[config.mk]
export PLATFORM = asap7
export DESIGN_NAME = snake_motion_engine
export DESIGN_NICKNAME = d
export VERILOG_FILES = /design/src/rtl/snake_pkg.sv /design/src/rtl/snake_tick_gen.sv /design/src/rtl/snake_motion_engine.sv
export SDC_FILE = /design/constraint.sdc
export NUM_CORES = 1
export LEC_CHECK = 0
export BUFFER_PORTS_ARGS = -buffer_cell BUFx3_ASAP7_75t_R
export CORE_MARGIN = 1.5
export CORE_UTILIZATION = 29
export CORNER = TC
export CTS_CLUSTER_DIAMETER = 8
export CTS_CLUSTER_SIZE = 25
export DETAILED_ROUTE_END_ITERATION = 8
export GPL_ROUTABILITY_DRIVEN = 0
export HOLD_SLACK_MARGIN = 10.0
export SLEW_MARGIN = 20
export SYNTH_ARGS = -nofsm -noshare
export SYNTH_HDL_FRONTEND = slang
export SYNTH_SLANG_ARGS = --single-unit
[constraint.sdc]
# times in ps, capacitances in fF
create_clock -name clk -period 820 [get_ports clk]
set_input_delay 205 -clock clk [delete_from_list [all_inputs] [get_ports clk]]
set_output_delay 205 -clock clk [all_outputs]
set_load 10 [all_outputs]
[src/rtl/snake_pkg.sv]
// Shared types and constants for the snake motion engine: direction codes,
// grid geometry, FSM states and the segment position payload.
package snake_pkg;

  localparam int unsigned COORD_W = 6;
  localparam int unsigned GRID_W  = 64;
  localparam int unsigned GRID_H  = 48;
  localparam int unsigned START_X = 32;
  localparam int unsigned START_Y = 24;
  localparam int unsigned NSEG    = 4;

  typedef logic [COORD_W-1:0] coord_t;
  typedef logic [1:0]         dir_t;

  localparam dir_t DIR_UP    = 2'b00;
  localparam dir_t DIR_DOWN  = 2'b01;
  localparam dir_t DIR_LEFT  = 2'b10;
  localparam dir_t DIR_RIGHT = 2'b11;

  typedef enum logic [1:0] {
    IDLE = 2'd0,
    RUN  = 2'd1,
    DEAD = 2'd2
  } state_t;

  typedef struct packed {
    coord_t x;
    coord_t y;
  } pos_t;

  // Index 0 is the head, NSEG-1 the tail.
  typedef pos_t [NSEG-1:0] body_t;

  // Opposite pairs differ only in the low bit (up/down, left/right).
  function automatic dir_t opposite(input dir_t d);
    return d ^ 2'b01;
  endfunction

endpackage

[src/rtl/snake_tick_gen.sv]
// Movement tick counter: counts enabled cycles modulo TICK_DIV and flags the
// terminal count combinationally so the step lands on that same edge.
module snake_tick_gen #(
  parameter int unsigned TICK_DIV = 10_000_000
) (
  input  logic clk,
  input  logic rst,
  input  logic en,
  input  logic clr,
  output logic tc_c
);

  localparam int unsigned CNT_W = (TICK_DIV > 1) ? $clog2(TICK_DIV) : 1;
  localparam logic [CNT_W-1:0] LAST = CNT_W'(TICK_DIV - 1);

  logic [CNT_W-1:0] cnt_q;

  always_ff @(posedge clk or posedge rst) begin
    if (rst) begin
      cnt_q <= '0;
    end else if (clr) begin
      cnt_q <= '0;
    end else if (en) begin
      cnt_q <= (cnt_q == LAST) ? '0 : cnt_q + CNT_W'(1);
    end
  end

  assign tc_c = (cnt_q == LAST);

endmodule

[src/rtl/snake_motion_engine.sv]
// Snake body owner: FSM, direction filter and 4-segment shift register that
// feed registered segment cell coordinates to the renderer.
module snake_motion_engine
  import snake_pkg::*;
#(
  parameter int unsigned TICK_DIV = 10_000_000,
  parameter int unsigned GRID_W   = snake_pkg::GRID_W,
  parameter int unsigned GRID_H   = snake_pkg::GRID_H,
  parameter int unsigned START_X  = snake_pkg::START_X,
  parameter int unsigned START_Y  = snake_pkg::START_Y,
  parameter bit          WRAP     = 1'b1
) (
  input  logic               clk,
  input  logic               rst,
  input  logic               dir_valid,
  input  logic [1:0]         dir,
  input  logic               pause,
  input  logic               restart,
  output logic [COORD_W-1:0] Px1,
  output logic [COORD_W-1:0] Px2,
  output logic [COORD_W-1:0] Px3,
  output logic [COORD_W-1:0] Px4,
  output logic [COORD_W-1:0] Py1,
  output logic [COORD_W-1:0] Py2,
  output logic [COORD_W-1:0] Py3,
  output logic [COORD_W-1:0] Py4,
  output logic               step_pulse,
  output logic               crashed,
  output logic               running
);

  localparam coord_t X_MAX = COORD_W'(GRID_W - 1);
  localparam coord_t Y_MAX = COORD_W'(GRID_H - 1);

  function automatic body_t init_body();
    body_t b;
    for (int i = 0; i < int'(NSEG); i++) begin
      b[i].x = COORD_W'(int'(START_X) - i);
      b[i].y = COORD_W'(START_Y);
    end
    return b;
  endfunction

  state_t state_q, state_d;
  dir_t   cur_q, cur_d, pend_q, pend_d;
  body_t  body_q, body_d;
  logic   step_d;
  logic   tc_c, tick_en, tick_clr;
  logic   step_now, hit_wall;
  pos_t   head_nxt;
  dir_t   ref_dir;

  assign tick_en  = (state_q == RUN) && !pause;
  assign tick_clr = restart || (state_q != RUN);

  snake_tick_gen #(.TICK_DIV(TICK_DIV)) u_tick (
    .clk  (clk),
    .rst  (rst),
    .en   (tick_en),
    .clr  (tick_clr),
    .tc_c (tc_c)
  );

  // Next head cell in pend direction, with edge detection (compare-and-select).
  always_comb begin
    head_nxt = body_q[0];
    hit_wall = 1'b0;
    case (pend_q)
      DIR_UP: begin
        hit_wall   = (body_q[0].y == '0);
        head_nxt.y = hit_wall ? Y_MAX : body_q[0].y - COORD_W'(1);
      end
      DIR_DOWN: begin
        hit_wall   = (body_q[0].y == Y_MAX);
        head_nxt.y = hit_wall ? '0 : body_q[0].y + COORD_W'(1);
      end
      DIR_LEFT: begin
        hit_wall   = (body_q[0].x == '0);
        head_nxt.x = hit_wall ? X_MAX : body_q[0].x - COORD_W'(1);
      end
      default: begin
        hit_wall   = (body_q[0].x == X_MAX);
        head_nxt.x = hit_wall ? '0 : body_q[0].x + COORD_W'(1);
      end
    endcase
  end

  // FSM next-state, direction filter and body shift.
  always_comb begin
    state_d  = state_q;
    cur_d    = cur_q;
    pend_d   = pend_q;
    body_d   = body_q;
    step_d   = 1'b0;
    step_now = tc_c && !pause;
    ref_dir  = cur_q;
    if (restart) begin
      state_d = IDLE;
      cur_d   = DIR_RIGHT;
      pend_d  = DIR_RIGHT;
      body_d  = init_body();
    end else begin
      case (state_q)
        IDLE: begin
          if (dir_valid && (dir != opposite(cur_q))) begin
            pend_d  = dir;
            state_d = RUN;
          end
        end
        RUN: begin
          if (step_now) begin
            ref_dir = pend_q;
            if (hit_wall && !WRAP) begin
              state_d = DEAD;
            end else begin
              cur_d  = pend_q;
              body_d = {body_q[NSEG-2:0], head_nxt};
              step_d = 1'b1;
            end
          end
          if (dir_valid && (dir != opposite(ref_dir))) begin
            pend_d = dir;
          end
        end
        default: ;
      endcase
    end
  end

  always_ff @(posedge clk or posedge rst) begin
    if (rst) begin
      state_q    <= IDLE;
      cur_q      <= DIR_RIGHT;
      pend_q     <= DIR_RIGHT;
      body_q     <= init_body();
      step_pulse <= 1'b0;
      crashed    <= 1'b0;
      running    <= 1'b0;
    end else begin
      state_q    <= state_d;
      cur_q      <= cur_d;
      pend_q     <= pend_d;
      body_q     <= body_d;
      step_pulse <= step_d;
      crashed    <= (state_d == DEAD);
      running    <= (state_d == RUN);
    end
  end

  assign Px1 = body_q[0].x;
  assign Px2 = body_q[1].x;
  assign Px3 = body_q[2].x;
  assign Px4 = body_q[3].x;
  assign Py1 = body_q[0].y;
  assign Py2 = body_q[1].y;
  assign Py3 = body_q[2].y;
  assign Py4 = body_q[3].y;

endmodule
==> results.md, run 1 <==
* RSZ-0062 raised after global routing: false
* Via count at 4426
* Vias per cell at 6.51
* Fin. Hold Viols at 0
* CTS max path bufs at 2
* Fill cells at 1055
* TNS Setup at 0 ps
* Setup violations, final at 0
* Post-route DRC at 0
* Fraction of layout cells with a size suffix above 1 at 0.243
* Peak supply drop at 554 uV
* Static Leak at 58.5 nW
* Synth top area share at 0.485
* Vias in the first global route at 4082
* Port bufs at 57
* Design area at 75.1 sq um
* H-tree levels at 3
* Synthesis warning total at 1
* Initial DRT Pass Iterations at 4
* Cell with the most instances after synthesis: DFFASRHQNx1
* CP Data Arrival Time at 563 ps
* Cell Count, Final, Fillers Out at 680
* Dpl hpwl at 1000 um
* #FFs+latches synth at 81
* Clk_skew at 4.10 ps
* Top cells by area, synth: DFFASRHQNx1 49%, INVx1 4.7%, AO21x1 4.1%, NAND2x1 4.0%, AND3x1 3.9%
* Nets at 575
* Post-synth ARST share at 1.00
* Cell Area, Placed at 73.6 sq um
* First-pass GRT wire length at 2180 um
* Largest family of logic cells by synthesized area: simple AND/OR/NAND/NOR gates
* Commonest cells post-synth: 81 x DFFASRHQNx1, 68 x INVx1, 30 x AO21x1
* Final worst-path cycle share at 0.629
* Hold slack at 55.6 ps
* Multi-input gate area at 28.1 sq um
* Total GRT Usage at 0.0526
* Post-CTS Hold Buffers at 0
* Post-Place Cells at 665
* Type of the worst setup path: primary input to register
* Compound-Gate Fraction of Synth Area at 0.155
* Synth-to-layout area growth at 18.7%
* Post-route ant nets at 0
* Mapped Avg Cell Area at 0.145 sq um
* Root buffer cell: BUFx4
* Register area at 30.7 sq um
* Maximum Capacitance Violations at 0
* Cell taking the most area after synthesis: DFFASRHQNx1
* Drt wl/cell at 1.99 um
* Slew at the pin with the worst max-slew slack at 203 ps
* Post-synthesis xor/xnor area fraction at 0.0560
* GRT Residual Overflow at 0
* Die area at 316 sq um
* Synth Flop Type: DFFASRHQNx1
* Pwr dens at 2150 nW/um^2
* Simple-gate area share of the yosys netlist at 0.233
* Overall routed net length at 1350 um
* CP Launch Type: primary input
* Post-synthesis adder-cell area fraction at 0
* Initial Utilization at 0.294
* Ant. Diodes at 0
* CTS Buf Count at 9
* Crit path capture type: register
* Outcome: completed
* Die X at 17.8 um
* CTS Sinks at 81
* Register area share after synthesis at 0.485
* Die H at 17.8 um
* Mapped cell area at 63.3 sq um
* Slew headroom at 0.367
* CTS tree: done
* Starting DRC count in detailed routing at 166
* Cts repair resizes at 0
* Cells after synthesis at 437
* HP Class: register to register
* Fin crit period at 516 ps
* Core Footprint at 215 sq um
* Clock transition at path regs at 26 ps
* Fmax at 1940 MHz
* Later-pin clock latency in the skew report at 65 ps
* Setup Buffers After CTS at 0
* Total power at 0.161 mW
* Largest net degree at the start of global routing at 53
* Site Rows at 54
* Netlist cell types at 33
* Crit path max fanout at 19
* Final slew viol count at 0
* # IOs at 58
* Crit path required time at 867 ps
## report_power, final
group	leakage, nW	switching [mW]	internal (mW)	total, mW
logic	43.7	0.0124	0.00445	0.0169
registers	13.1	0.00157	0.0755	0.0771
clock network	1.71	0.0434	0.0237	0.0672
total	58.5	0.0574	0.104	0.161
## worst max-delay path, stage by stage
cell and delay (ps):
BUFx3 33, INVx2 45, AND3x1 77, AND2x2 54
OR3x1 39, OR3x1 44, XOR2x2 39, AND2x2 19
## layout make-up
type / count / share of cell area
inverter: 69 / 0.0408
tap: 108 / 0.0419
clock inverter: 6 / 0.00719
sequential: 81 / 0.409
tie: 81 / 0.0472
clock buffer: 9 / 0.0122
multi-input combinational: 268 / 0.374
timing repair buffer: 58 / 0.0676
## through the flow
step | setup slack (ps) | util
3_5_place_dp | 239 | 0.342
2_1_floorplan | 262 | -
5_1_grt | 291 | 0.349
6_report | 304 | 0.349
4_1_cts | 307 | 0.349
3_3_place_gp | 242 | 0.342
## logic make-up (layout without fill, tap and decap cells)
group / Yosys count / count (layout)
other: 1 / 81
buffers and inverters: 87 / 142
AND/OR/NAND/NOR: 158 / 158
XOR/XNOR: 22 / 22
flip-flops: 81 / 81
AO/OA/AOI/OAI: 88 / 88
## state kept, by name (all words and copies together) (netlist names)
signal	cells
Px3	6
step_pulse	1
Px1	6
Px4	6
crashed	1
state_q	2
running	1
Py2	6
Py4	6
Py3	6
Py1	6
pend_q	2
Px2	6
u_tick.cnt_q	24
cur_q	2
## placed cells by master, fill, tap and decap left out, types with 2 or more instances in the layout
master and count:
AOI22x1 6, XNOR2x2 14, AOI21x1 9, OAI21x1 12, AND4x1 8, XOR2x2 7
OAI22x1 2, NOR3x1 2, OA211x2 6, INVx1 67, OR4x1 14, BUFx4 9
AO22x1 16, OA21x2 6, NAND2x1 29, BUFx3 58, INVx3 3, AND5x1 4
NOR2x1 11, INVx5 3, AO21x1 30, OR5x1 5, AND2x2 22, DFFASRHQNx1 81
OR2x2 7, AND3x1 28, OR3x1 25, TIEHIx1 81
## worst paths after layout
| path | depth (start not counted) | slack, ps | from | end |
|---|---|---|---|---|
| worst min-delay path | 1 | 56 | Px3[0] | Px4[0] |
| worst max register to register | 6 | 378 | u_tick.cnt_q[19] | Py1[1] |
| worst min register to register | 1 | 56 | Px3[0] | Px4[0] |
| min in group asynchronous | 2 | 166 | rst | Py4[5] |
| max in group asynchronous | 3 | 482 | rst | Px3[4] |
| worst max-delay path | 8 | 304 | restart | u_tick.cnt_q[9] |
## per-layer routing
| layer | track usage | up-vias | wire, um |
|---|---|---|---|
| M7 | 0 | - | 0 |
| M6 | 0 | 0 | 0 |
| M5 | 0.0102 | 0 | 23 |
| M4 | 0.0194 | 23 | 106 |
| M3 | 0.104 | 228 | 664 |
| M2 | 0.124 | 2523 | 559 |
| M1 | - | 1652 | - |
Power figures use the tool's default switching activity.
==> run 2: changes to the inputs <==
Clock period 820 ps to 416 ps, I/O delays scaled along.
==> results.md, run 2 (same netlist as run 1, synthesis figures left out) <==
* CP Data Arrival Time at 445 ps (was 563 ps)
* Combinational power share at 0.110 (was 0.105)
* Slew headroom at 0.653 (was 0.367)
* Crit path max fanout at 7 (was 19)
* Most used cell, CP: OR4x1
* Fin. Hold Viols at 0 (unchanged)
* Nets at 586 (was 575)
* Post-Place Cells at 676 (was 665)
* CTS max path bufs at 2 (unchanged)
* Final worst-path cycle share at 0.949
* Clock transition at path regs at 29 ps (was 26 ps)
* Drt wl/cell at 1.98 um (was 1.99 um)
* Initial Utilization at 0.294 (unchanged)
* Starting DRC count in detailed routing at 104 (was 166)
* Total GRT Usage at 0.0523 (was 0.0526)
* Vias in the first global route at 4108 (was 4082)
* TNS Setup at 0 ps (unchanged)
* Synth-to-layout area growth at 21.1% (was 18.7%)
* Via count at 4540 (was 4426)
* Reg-to-Reg End: u_tick.cnt_q[23] (was Py1[1])
* Die H at 17.8 um (unchanged)
* CP Launch Type: register (was primary input)
* Sequential power share at 0.448 (was 0.478)
* Die X at 17.8 um (unchanged)
* Initial DRT Pass Iterations at 3 (was 4)
* Fill cells at 1036 (was 1055)
* CTS tree: done (unchanged)
* Static Leak at 60.9 nW (was 58.5 nW)
* Core Footprint at 215 sq um (unchanged)
* Number of flip-flops in the largest register at 24 (unchanged)
* M4 WL at 115 um (was 106 um)
* Port bufs at 57 (unchanged)
* Type of the worst setup path: register to register (was primary input to register)
* Post-route DRC at 0 (unchanged)
* Vias per cell at 6.56 (was 6.51)
* Clk_skew at 4.99 ps (was 4.10 ps)
* Fin crit period at 395 ps
* Final slew viol count at 0 (unchanged)
* Cell Count, Final, Fillers Out at 692 (was 680)
* Later-pin clock latency in the skew report at 67 ps (was 65 ps)
* Post-CTS Hold Buffers at 0 (unchanged)
* CTS Buf Count at 9 (unchanged)
* Buffers plus inverters on the worst setup path at 0 (was 2)
* Setup ws final at 21.4 ps (was 304 ps)
* M3 WL at 677 um (was 664 um)
* Dpl ws at 30.2 ps (was 239 ps)
* Post-route ant nets at 0 (unchanged)
* Crit path required time at 466 ps (was 867 ps)
* Critical path's top delay family: simple AND/OR/NAND/NOR gates (unchanged)
* Most flops, register: u_tick.cnt_q (unchanged)
* Power share of the clock group at 0.442 (was 0.417)
* Root buffer cell: BUFx4 (unchanged)
* M2 Wirelength at 552 um (was 559 um)
* Outcome: completed (unchanged)
* Most frequent cells in the layout: 81 x DFFASRHQNx1, 81 x TIEHIx1, 67 x INVx1, 67 x BUFx3, 30 x AO21x1 (was 81 x DFFASRHQNx1, 81 x TIEHIx1, 67 x INVx1, 58 x BUFx3, 30 x AO21x1)
* RSZ-0062 raised after global routing: false (unchanged)
* Die area at 316 sq um (unchanged)
* Fmax at 2530 MHz
* Int Power at 0.215 mW (was 0.104 mW)
* Max stage delay on crit path at 75 ps (was 77 ps)
* # IOs at 58 (unchanged)
* Largest net degree at the start of global routing at 31 (was 53)
* First-pass GRT wire length at 2180 um (about the same)
* HP Class: primary input to asynchronous set/reset pin (was register to register)
* Overall routed net length at 1370 um (was 1350 um)
* Peak supply drop at 1260 uV (was 554 uV)
* R2r setup slk at 21 ps (was 378 ps)
* Crit path cell chain: OR4x1 -> OR5x1 -> OR4x2 -> OR4x1 -> OR3x1 -> XNOR2x1 -> AND2x4 (was BUFx3 -> INVx2 -> AND3x1 -> AND2x2 -> OR3x1 -> OR3x1 -> XOR2x2 -> AND2x2)
* Fraction of layout cells with a size suffix above 1 at 0.259 (was 0.243)
* Sw frac at 0.359 (was 0.356)
* Pwr dens at 4380 nW/um^2 (was 2150 nW/um^2)
* Cts repair resizes at 0 (unchanged)
* Site Rows at 54 (unchanged)
* H-tree levels at 3 (unchanged)
* Worst R2R Start: u_tick.cnt_q[3] (was u_tick.cnt_q[19])
* Maximum Capacitance Violations at 0 (unchanged)
* Slowest stage cell, crit path: DFFASRHQNx1 (was AND3x1)
* Ant. Diodes at 0 (unchanged)
* Crit path capture type: register (unchanged)
* Hold slack at 49.9 ps (was 55.6 ps)
* Total power at 0.335 mW (was 0.161 mW)
* GRT Residual Overflow at 0 (unchanged)
* CTS Sinks at 81 (unchanged)
* Path depth of the worst reg2reg path at 7 (was 6)
* Setup violations, final at 0 (unchanged)
* Dpl hpwl at 1020 um (was 1000 um)
* Setup Buffers After CTS at 0 (unchanged)
* Sw power at 0.120 mW (was 0.0574 mW)
* Slew at the pin with the worst max-slew slack at 111 ps (was 203 ps)
==> run 2: changes by cell type in the layout (fill, tap and decap cells not counted), sizes merged <==
| cell | delta |
|---|---|
| BUF | +12 |
| CKINVDC | +1 |
| INV | -1 |
==> run 2: stage by stage <==
step                instance area [sq um]   util
CTS                                  76.6  0.356
floorplan                            66.8      -
detailed placement                   74.7  0.348
global placement                     74.7  0.348
global route                         76.6  0.356
finish                               76.6  0.356
==> run 2: final cells by class <==
type,instances,area (sq um),share of cell area
clock buffers,10,1.09,0.0143
clock inverters,6,0.831,0.0108
tie cells,81,3.54,0.0462
flip-flops and latches,81,30.7,0.401
multi-input cells,268,28.1,0.367
inverters,69,3.06,0.0400
well taps,108,3.15,0.0411
repair buffers,69,6.15,0.0803
==> run 2: power groups by stage <==
| stage | Combinational [mW] | Clock, mW | Sequential (mW) |
|---|---|---|---|
| 6_report | 0.0368 | 0.148 | 0.150 |
| 4_1_cts | 0.0367 | 0.151 | 0.150 |
| 3_5_place_dp | 0.0367 | 0 | 0.155 |
| 3_3_place_gp | 0.0363 | 0 | 0.155 |
| 5_1_grt | 0.0391 | 0.158 | 0.150 |
| 2_1_floorplan | 0.0306 | 0 | 0.155 |
==> run 2: metal layers <==
layer | track usage | part of all wire | vias to the layer above
M7 | 0 | 0 | -
M6 | 0 | 0 | 0
M5 | 0.0103 | 0.017 | 0
M4 | 0.0178 | 0.084 | 26
M3 | 0.103 | 0.49 | 254
M2 | 0.124 | 0.40 | 2584
M1 | - | - | 1676
==> run 2: worst max-delay path by stage <==
| stage | start | end | slack (ps) | cells after the start |
|---|---|---|---|---|
| floorplan | restart | u_tick.cnt_q[9] | 23 | 9 |
| global placement | u_tick.cnt_q[3] | u_tick.cnt_q[23] | 35 | 7 |
| detailed placement | u_tick.cnt_q[3] | u_tick.cnt_q[23] | 30 | 7 |
| CTS | u_tick.cnt_q[3] | u_tick.cnt_q[23] | 24 | 7 |
| global route | u_tick.cnt_q[3] | u_tick.cnt_q[23] | 15 | 7 |
| finish | u_tick.cnt_q[3] | u_tick.cnt_q[23] | 21 | 7 |
==> run 3: changes to the inputs <==
Settings changed: ABC_AREA from default to 1, HOLD_SLACK_MARGIN 10.0 to 15.0.
==> results.md, run 3 <==
* Via count at 4870 (was 4540)
* Slew at the pin with the worst max-slew slack at 179 ps (was 111 ps)
* Utilization after layout at 0.346 (was 0.356)
* Drt wl/cell at 1.86 um (was 1.98 um)
* Die area at 346 sq um (was 316 sq um)
* Most frequent cells in the layout: 95 x INVx1, 81 x DFFASRHQNx1, 81 x TIEHIx1, 62 x BUFx3, 49 x AO21x1 (was 81 x DFFASRHQNx1, 81 x TIEHIx1, 67 x INVx1, 67 x BUFx3, 30 x AO21x1)
* #FFs+latches synth at 81 (unchanged)
* Crit path capture type: register (unchanged)
* TNS Setup at 0 ps (unchanged)
* Crit path required time at 464 ps (was 466 ps)
* Core Footprint at 239 sq um (was 215 sq um)
* Largest net degree at the start of global routing at 45 (was 31)
* Initial Utilization at 0.295 (was 0.294)
* Cells after synthesis at 518 (was 437)
* M2 Wirelength at 605 um (was 552 um)
* CTS Sinks at 81 (unchanged)
* Static Leak at 60.8 nW (was 60.9 nW)
* Root buffer cell: BUFx4 (unchanged)
* Cell with the most instances after synthesis: INVx1 (was DFFASRHQNx1)
* Total GRT Usage at 0.0511 (was 0.0523)
* Post-route ant nets at 0 (unchanged)
* CP Launch Type: register (unchanged)
* RSZ-0062 raised after global routing: false (unchanged)
* Fill cells at 1198 (was 1036)
* Int Power at 0.233 mW (was 0.215 mW)
* Post-Place Cells at 755 (was 676)
* Post-synth ARST share at 1.00 (unchanged)
* Most flops, register: u_tick.cnt_q (unchanged)
* Cell Count, Final, Fillers Out at 771 (was 692)
* Initial DRT Pass Iterations at 4 (was 3)
* Later-pin clock latency in the skew report at 65 ps (was 67 ps)
* Die H at 18.6 um (was 17.8 um)
* Number of flip-flops in the largest register at 24 (unchanged)
* Port bufs at 57 (unchanged)
* Overall routed net length at 1430 um (was 1370 um)
* Fraction of layout cells with a size suffix above 1 at 0.251 (was 0.259)
* Starting DRC count in detailed routing at 114 (was 104)
* Synth Flop Type: DFFASRHQNx1 (unchanged)
* M3 WL at 704 um (was 677 um)
* Mapped cell area at 70.6 sq um (was 63.3 sq um)
* Peak supply drop at 1880 uV (was 1260 uV)
* Sw frac at 0.386 (was 0.359)
* GRT Residual Overflow at 0 (unchanged)
* CTS Buf Count at 9 (unchanged)
* First-pass GRT wire length at 2300 um (was 2180 um)
* Final slew viol count at 0 (unchanged)
* Die X at 18.6 um (was 17.8 um)
* Cts repair resizes at 0 (unchanged)
* Site Rows at 57 (was 54)
* Power share of the clock group at 0.388 (was 0.442)
* Post-CTS Hold Buffers at 0 (unchanged)
* Register area at 30.7 sq um (unchanged)
* Synth-to-layout area growth at 17.1% (was 21.1%)
* Register area share after synthesis at 0.435 (was 0.485)
* Vias in the first global route at 4449 (was 4108)
* Sequential power share at 0.424 (was 0.448)
* Vias per cell at 6.32 (was 6.56)
* Multi-input gate area at 32.9 sq um (was 28.1 sq um)
* Setup violations, final at 0 (unchanged)
* Clk_skew at 4.31 ps (was 4.99 ps)
* Pwr dens at 4600 nW/um^2 (was 4380 nW/um^2)
* Ant. Diodes at 0 (unchanged)
* CTS tree: done (unchanged)
* Combinational power share at 0.188 (was 0.110)
* Cell Area, Placed at 80.8 sq um (was 74.7 sq um)
* Mapped Avg Cell Area at 0.136 sq um (was 0.145 sq um)
* Fin. Hold Viols at 0 (unchanged)
* Dpl hpwl at 1070 um (was 1020 um)
* CP Data Arrival Time at 402 ps (was 445 ps)
* Netlist cell types at 39 (was 33)
* Slew headroom at 0.439 (was 0.653)
* # IOs at 58 (unchanged)
* Synthesis warning total at 1 (unchanged)
* Maximum Capacitance Violations at 0 (unchanged)
* Final worst-path cycle share at 0.851 (was 0.949)
* Crit path max fanout at 36 (was 7)
* Post-route DRC at 0 (unchanged)
* M4 WL at 99 um (was 115 um)
* HP Class: register to register (was primary input to asynchronous set/reset pin)
* Setup Buffers After CTS at 0 (unchanged)
* Cell taking the most area after synthesis: DFFASRHQNx1 (unchanged)
* Clock transition at path regs at 29 ps (about the same)
* Outcome: completed (unchanged)
* Type of the worst setup path: register to register (unchanged)
* Top cells by area, synth: DFFASRHQNx1 43%, AO21x1 6.1%, INVx1 5.9%, NOR2x1 4.6%, NAND2x1 4.3% (was DFFASRHQNx1 49%, INVx1 4.7%, AO21x1 4.1%, NAND2x1 4.0%, AND3x1 3.9%)
* Fmax at 2830 MHz (was 2530 MHz)
* Synth top area share at 0.435 (was 0.485)
* Fin crit period at 354 ps (was 395 ps)
* Sw power at 0.147 mW (was 0.120 mW)
* CTS max path bufs at 2 (unchanged)
* Total power at 0.380 mW (was 0.335 mW)
* Nets at 659 (was 586)
* H-tree levels at 3 (unchanged)
* Design area at 82.7 sq um (was 76.6 sq um)
* Commonest non-fill, non-tap cell in the layout: INVx1
* Commonest cells post-synth: 96 x INVx1, 81 x DFFASRHQNx1, 49 x AO21x1 (was 81 x DFFASRHQNx1, 68 x INVx1, 30 x AO21x1)
run 3: changes by cell type after synthesis, moves of 9 or more:
cell     previous run  this run
AO21x1             30        49
AO22x1             16         1
AO32x2              0        11
INVx1              68        96
NOR2x1             11        37
OA21x2              6        20
OR3x1              25        13
OR4x1              14         5
XNOR2x2            14         2
run 3: metal layers:
metal  vias to the layer above  GRT usage  share of wire
M4                          28     0.0162          0.069
M5                           0     0.0109          0.015
M1                        1880          -              -
M2                        2782      0.123           0.42
M3                         180     0.0999           0.49
M6                           0          0              0
M7                           -          0              0
run 3: worst max-delay path, cell delays in order (launching register included):
cell         delay, ps
DFFASRHQNx1         80
NOR2x2              30
NAND3x2             29
INVx4               14
NAND2x2             23
NOR2x2              14
AND3x2              42
OR2x6               41
INVx8               18
AO32x2              34
run 3: kinds of logic (layout without fill, tap and decap cells):
| family | count (synthesis) | count (layout) | share of synthesized area |
|---|---|---|---|
| flip-flops | 81 | 81 | 0.435 |
| XOR/XNOR | 6 | 6 | 0.0136 |
| AND/OR/NAND/NOR | 168 | 168 | 0.240 |
| buffers and inverters | 123 | 182 | 0.0989 |
| AO/OA/AOI/OAI | 139 | 139 | 0.212 |
| other | 1 | 81 | 0.000619 |
run 3: metrics by stage:
stage | hold WS, ps | setup WS (ps)
global placement | 57.2 | 52.6
global route | 57.4 | 48.4
CTS | 56.6 | 66.7
finish | 56.1 | 62.2
detailed placement | 57.7 | 52.3
floorplan | 55.2 | 85.3
run 3: layout make-up:
type                       instances  area share
sequential                        81       0.371
timing repair buffer              63      0.0673
tie                               81      0.0428
multi-input combinational        313       0.398
clock buffer                      10      0.0132
inverter                         103      0.0575
clock inverter                     6      0.0100
tap                              114      0.0402
run 3: final timing paths:
path	slack [ps]	startpoint	cells past startpoint	end
max	62	u_tick.cnt_q[2]	9	Py4[5]
min	56	Px3[0]	1	Px4[0]
max reg2reg	62	u_tick.cnt_q[2]	9	Py4[5]
min reg2reg	56	Px3[0]	1	Px4[0]
max in group asynchronous	251	rst	3	u_tick.cnt_q[21]
min in group asynchronous	64	rst	2	Py1[0]
run 3: power groups by stage:
stage | sequential [mW] | combinational, mW | clock (mW)
finish | 0.161 | 0.0716 | 0.147
global route | 0.161 | 0.0755 | 0.158
CTS | 0.161 | 0.0718 | 0.151
detailed placement | 0.166 | 0.0716 | 0
global placement | 0.166 | 0.0717 | 0
floorplan | 0.165 | 0.0618 | 0
